`src/rtl/alu_share_arbiter.sv`:
```
`default_nettype none
// ============================================================================
// Module   : alu_share_arbiter
// Brief    : Two-client valid/ready arbiter that sequences one shared ALU op.
// Revision : 1.0 - initial release
// ============================================================================
module alu_share_arbiter #(
    parameter int DATA_W = 16,
    parameter bit RR_EN  = 1'b1
) (
    input  logic              clk,
    input  logic              rst,
    input  logic              req0_valid,
    output logic              req0_ready,
    input  logic [DATA_W-1:0] req0_a,
    input  logic [DATA_W-1:0] req0_b,
    input  logic [2:0]        req0_op,
    input  logic              req1_valid,
    output logic              req1_ready,
    input  logic [DATA_W-1:0] req1_a,
    input  logic [DATA_W-1:0] req1_b,
    input  logic [2:0]        req1_op,
    output logic              rsp0_valid,
    input  logic              rsp0_ready,
    output logic              rsp1_valid,
    input  logic              rsp1_ready,
    output logic [DATA_W-1:0] rsp_result,
    output logic              rsp_zero,
    output logic              rsp_neg,
    output logic              rsp_err,
    output logic              busy,
    output logic [DATA_W-1:0] alu_in_a,
    output logic [DATA_W-1:0] alu_in_b,
    output logic [2:0]        alu_op_sel,
    input  logic [DATA_W-1:0] alu_result,
    input  logic              alu_zero,
    input  logic              alu_neg
);

    localparam logic [1:0] c_IDLE = 2'd0;
    localparam logic [1:0] c_EXEC = 2'd1;
    localparam logic [1:0] c_RESP = 2'd2;

    localparam logic [2:0] c_OP_ADD    = 3'b000;
    localparam logic [2:0] c_OP_XOR    = 3'b001;
    localparam logic [2:0] c_OP_SUB    = 3'b010;
    localparam logic [2:0] c_OP_PASS_B = 3'b111;

    logic [1:0]        r_state;
    logic              r_owner;
    logic              r_last_grant;
    logic [DATA_W-1:0] r_a;
    logic [DATA_W-1:0] r_b;
    logic [2:0]        r_op;
    logic [DATA_W-1:0] r_result;
    logic              r_zero;
    logic              r_neg;
    logic              r_err;

    logic              w_any_req;
    logic              w_grant_sel;
    logic              w_op_ok;
    logic              w_rsp_fire;
    logic              w_in_idle;
    logic              w_in_exec;
    logic              w_in_resp;

    assign w_in_idle = (r_state == c_IDLE);
    assign w_in_exec = (r_state == c_EXEC);
    assign w_in_resp = (r_state == c_RESP);
    assign w_any_req = req0_valid | req1_valid;

    // On contention the round-robin pick is whichever client did not win last.
    always_comb begin
        w_grant_sel = 1'b0;
        if (req0_valid && req1_valid) begin
            w_grant_sel = RR_EN ? ~r_last_grant : 1'b0;
        end else begin
            w_grant_sel = req1_valid;
        end
    end

    assign req0_ready = w_in_idle & w_any_req & ~w_grant_sel;
    assign req1_ready = w_in_idle & w_any_req &  w_grant_sel;

    assign w_op_ok = (r_op == c_OP_ADD) || (r_op == c_OP_XOR) ||
                     (r_op == c_OP_SUB) || (r_op == c_OP_PASS_B);

    // The ALU only ever sees registered operands during EXEC; otherwise a safe PASS_B of zero.
    assign alu_in_a   = w_in_exec ? r_a : '0;
    assign alu_in_b   = w_in_exec ? r_b : '0;
    assign alu_op_sel = (w_in_exec && w_op_ok) ? r_op : c_OP_PASS_B;

    assign rsp0_valid = w_in_resp & ~r_owner;
    assign rsp1_valid = w_in_resp &  r_owner;
    assign w_rsp_fire = w_in_resp & (r_owner ? rsp1_ready : rsp0_ready);

    assign rsp_result = r_result;
    assign rsp_zero   = r_zero;
    assign rsp_neg    = r_neg;
    assign rsp_err    = r_err;
    assign busy       = ~w_in_idle;

    always_ff @(posedge clk or posedge rst) begin
        if (rst) begin
            r_state      <= c_IDLE;
            r_owner      <= 1'b0;
            r_last_grant <= 1'b1;
            r_a          <= '0;
            r_b          <= '0;
            r_op         <= 3'b000;
            r_result     <= '0;
            r_zero       <= 1'b0;
            r_neg        <= 1'b0;
            r_err        <= 1'b0;
        end else begin
            case (r_state)
                c_IDLE: begin
                    if (w_any_req) begin
                        r_owner <= w_grant_sel;
                        r_a     <= w_grant_sel ? req1_a  : req0_a;
                        r_b     <= w_grant_sel ? req1_b  : req0_b;
                        r_op    <= w_grant_sel ? req1_op : req0_op;
                        r_state <= c_EXEC;
                    end
                end
                c_EXEC: begin
                    if (w_op_ok) begin
                        r_result <= alu_result;
                        r_zero   <= alu_zero;
                        r_neg    <= alu_neg;
                        r_err    <= 1'b0;
                    end else begin
                        r_result <= '0;
                        r_zero   <= 1'b0;
                        r_neg    <= 1'b0;
                        r_err    <= 1'b1;
                    end
                    r_state <= c_RESP;
                end
                c_RESP: begin
                    if (w_rsp_fire) begin
                        r_last_grant <= r_owner;
                        r_state      <= c_IDLE;
                    end
                end
                default: begin
                    r_state <= c_IDLE;
                end
            endcase
        end
    end

endmodule
`default_nettype wire
```
`config.mk`:
```
export PLATFORM = ihp-sg13g2
export DESIGN_NAME = alu_share_arbiter
export DESIGN_NICKNAME = d
export VERILOG_FILES = /design/src/rtl/alu_share_arbiter.sv
export SDC_FILE = /design/constraint.sdc
export NUM_CORES = 1
export LEC_CHECK = 0
export BUFFER_PORTS_ARGS = -buffer_cell sg13g2_buf_2
export CAP_MARGIN = 20
export CORE_MARGIN = 20
export CORE_UTILIZATION = 54
export CTS_BUF_LIST = sg13g2_buf_8
export DETAILED_ROUTE_END_ITERATION = 8
export GPL_TIMING_DRIVEN = 0
export MAX_ROUTING_LAYER = Metal4
export PLACE_DENSITY = 0.93
export SKIP_LAST_GASP = 1
export SLEW_MARGIN = 10
export SYNTH_ARGS = -nofsm -noshare
export SYNTH_HDL_FRONTEND = slang
export SYNTH_SLANG_ARGS = --single-unit
```
`constraint.sdc`:
```
create_clock -name clk -period 2.8 [get_ports clk]
set_input_delay 0.84 -clock clk [delete_from_list [all_inputs] [get_ports clk]]
set_output_delay 0.84 -clock clk [all_outputs]
set_load 0.01 [all_outputs]
```
==> flow_summary.json <==
{
  "ys_ff_latch": 58,
  "critPathKind": "input port to output pin",
  "synth_cell_types": 21,
  "syn_area_um2": 5640,
  "ys_seq_area_share_pct": 50.3,
  "startpoint_type": "input port",
  "run_status": "finished with violations",
  "cts-root-buf": "buf_8",
  "cts_buffers": 17,
  "drcViolationCount": 0,
  "via_per_inst": 6.21,
  "synthTopCellsByCount": "70 x nand4_1, 58 x dfrbpq_1, 57 x o21ai_1, 36 x nand3_1, 34 x and2_1",
  "first_global_vias": 3611,
  "port_buffers": 152,
  "fin_util_pct": 78.2,
  "start_util_pct": 56.4,
  "tap_cells": 0,
  "yosysMostFrequentCell": "nand4_1",
  "finalWorstSetupSlack_ns": 0.0838,
  "wl_per_cell_um": 29.2,
  "place_ws_ns": -0.0205,
  "r2r_cells": 10,
  "ys.flop_type": "dfrbpq_1",
  "ir_drop_uv": 5940,
  "slew_violations": 0,
  "die_y_um": 142,
  "yosysWarningCount": 1,
  "power.leakage_nw": 197,
  "comb_power_share_pct": 35.5,
  "drv_fanout": 1,
  "synthCells": 356,
  "final_area_um2": 7820,
  "hpwl_um": 13700,
  "placed_cells": 557,
  "clock.fmax_ghz": 0.368,
  "synthToLayoutAreaGrowth_pct": 38.5,
  "end_kind": "output pin",
  "routed_wl_um": 16900,
  "wl_metal4_um": 1050,
  "synth_area_leaders": "dfrbpq_1 50%, nand4_1 14%, o21ai_1 9.2%",
  "crit_fanout": 8,
  "synth_top_cell_area_share_pct": 50.3,
  "cts.sinks": 58,
  "ctsHoldBuffers": 0,
  "hp-class": "flip-flop to flip-flop",
  "tns_ns": 0,
  "core_um2": 10000,
  "fillers": 442,
  "ioPinCount": 153,
  "ctsLongestPathBuffers": 2,
  "drt-initial-drc-count": 426,
  "route.layer.metal2.wl_um": 8290,
  "placed_area_um2": 7380,
  "firstDrtPassIters": 4,
  "htreeDepth": 4,
  "syn_avg_cell_area_um2": 15.9,
  "fin_cells": 580,
  "p_switching_mw": 1.15,
  "cts_tree": "done",
  "yosysTopAreaCell": "dfrbpq_1",
  "core.rowCount": 26,
  "grt_setup_unrepaired": "no",
  "pwr-share-clk_pct": 18.1,
  "failed_checks": "fanout limit",
  "nNetsFinal": 670,
  "die_width_um": 142,
  "drive_above_1_share_pct": 34.0,
  "worst_slew_pin_slew_ns": 0.259,
  "hold_depth": 2,
  "internal_power_mw": 2.70,
  "fin_skew_ns": 0.00221,
  "grt_antenna_before_repair": 0,
  "ant_nets": 0,
  "maxCapViolations": 0,
  "gp_congestion": 0.757,
  "ff_latch_area_um2": 2840,
  "seq_power_share_pct": 46.4,
  "metal3_length_um": 7610,
  "hold_ws_ns": 0.289,
  "antenna_cells": 0,
  "clkTransAtPathRegs_ns": 0.03,
  "hold_viol": 0,
  "syn_nets": 450,
  "overflow": 0,
  "setup_viol": 0,
  "vias": 3604,
  "clock_latency_ns": 0.22,
  "swShare_pct": 29.9,
  "multi_input_area_um2": 2250,
  "power_density_nw_per_um2": 492,
  "die_area_um2": 20200,
  "period_share_pct": 97.0,
  "grt_max_degree": 17,
  "track_usage_pct": 16.0,
  "grt_pass1_wl_um": 24900,
  "p_total_mw": 3.85,
  "relSlewSlack_pct": 89.7,
  "worstPathRequired_ns": 1.96,
  "arrival_ns": 1.88,
  "post-route-min-period_ns": 2.72
}
## layout by cell type, fill, tap and decap left out
cell / netlist / routed
buf_2: 14 / 168
nand4_1: 70 / 70
buf_1: 16 / 63
dfrbpq_1: 58 / 58
o21ai_1: 57 / 57
nand3_1: 36 / 36
and2_1: 34 / 34
inv_1: 20 / 26
buf_8: 5 / 22
nand2_1: 21 / 21
buf_4: 5 / 5
nand2b_1: 5 / 5
nor2_1: 3 / 3
and3_1: 3 / 3
nor2b_1: 2 / 2
or2_1: 2 / 2
nor2_2: 1 / 1
inv_4: 1 / 1
a21oi_1: 1 / 1
nor3_1: 1 / 1
a21o_1: 1 / 1
## what timing repair did
item / CTS / global route
setup buffers: 0 / 0
gates resized for setup: 1 / 1
hold endpoints to repair: 0 / 0
endpoints found under the setup margin: 1 / 1
## flip-flops by register name, summed over array words and instances (netlist names)
signal / count
r_a: 16
rsp_neg: 1
r_owner: 1
r_op: 3
r_state: 2
rsp_zero: 1
rsp_err: 1
r_last_grant: 1
rsp_result: 16
r_b: 16
## power by group through the flow
stage / combinational, mW / sequential [mW] / clock [mW]
after floorplan: 0.775 / 1.78 / 0
after global placement: 1.21 / 1.78 / 0
after detailed placement: 1.34 / 1.79 / 0
after CTS: 1.35 / 1.78 / 0.700
after global routing: 1.48 / 1.81 / 0.733
final: 1.37 / 1.79 / 0.698
## area by class of cell
cell class                      count  share of cell area, %
Timing Repair Buffer              201                   22.2
Clock buffer                       17                   5.13
Inverter                           21                   1.53
Buffer                             40                   5.55
Sequential cell                    58                   36.4
Clock inverter                      6                  0.418
Multi-Input combinational cell    237                   28.8
## cells by family (layout without fill, tap and decap cells)
group,count (synthesis),after routing,share of synthesized area (%)
and+or+nand+nor,178,178,30.3
buffers and inverters,61,285,9.80
AOI/OAI and AO/OA,59,59,9.55
DFF,58,58,50.3
## layer usage
metal | vias to the layer above | GRT usage (%) | share of wire (%)
Metal5 | - | - | 0
Metal4 | 0 | 1.01 | 6.2
Metal3 | 170 | 18.1 | 45
Metal2 | 1679 | 28.1 | 49
Metal1 | 1755 | - | -
## worst max-delay path, stage by stage
cell	delay, ns
buf_2	0.07
buf_4	0.08
buf_1	0.14
nand2_1	0.07
buf_4	0.10
buf_2	0.12
buf_2	0.11
buf_2	0.13
and3_1	0.14
buf_2	0.08
## final timing paths
check	start	endpoint	slack, ns
setup / recovery	req1_valid	req0_ready	0.08
hold / removal	rsp_result[6]	rsp_result[6]	0.29
setup reg to reg	r_state[0]	r_b[7]	1.19
hold reg to reg	rsp_result[6]	rsp_result[6]	0.29
max in group asynchronous	rst	r_b[6]	1.51
min in group asynchronous	rst	r_a[3]	1.15
Power figures use the tool's default switching activity.
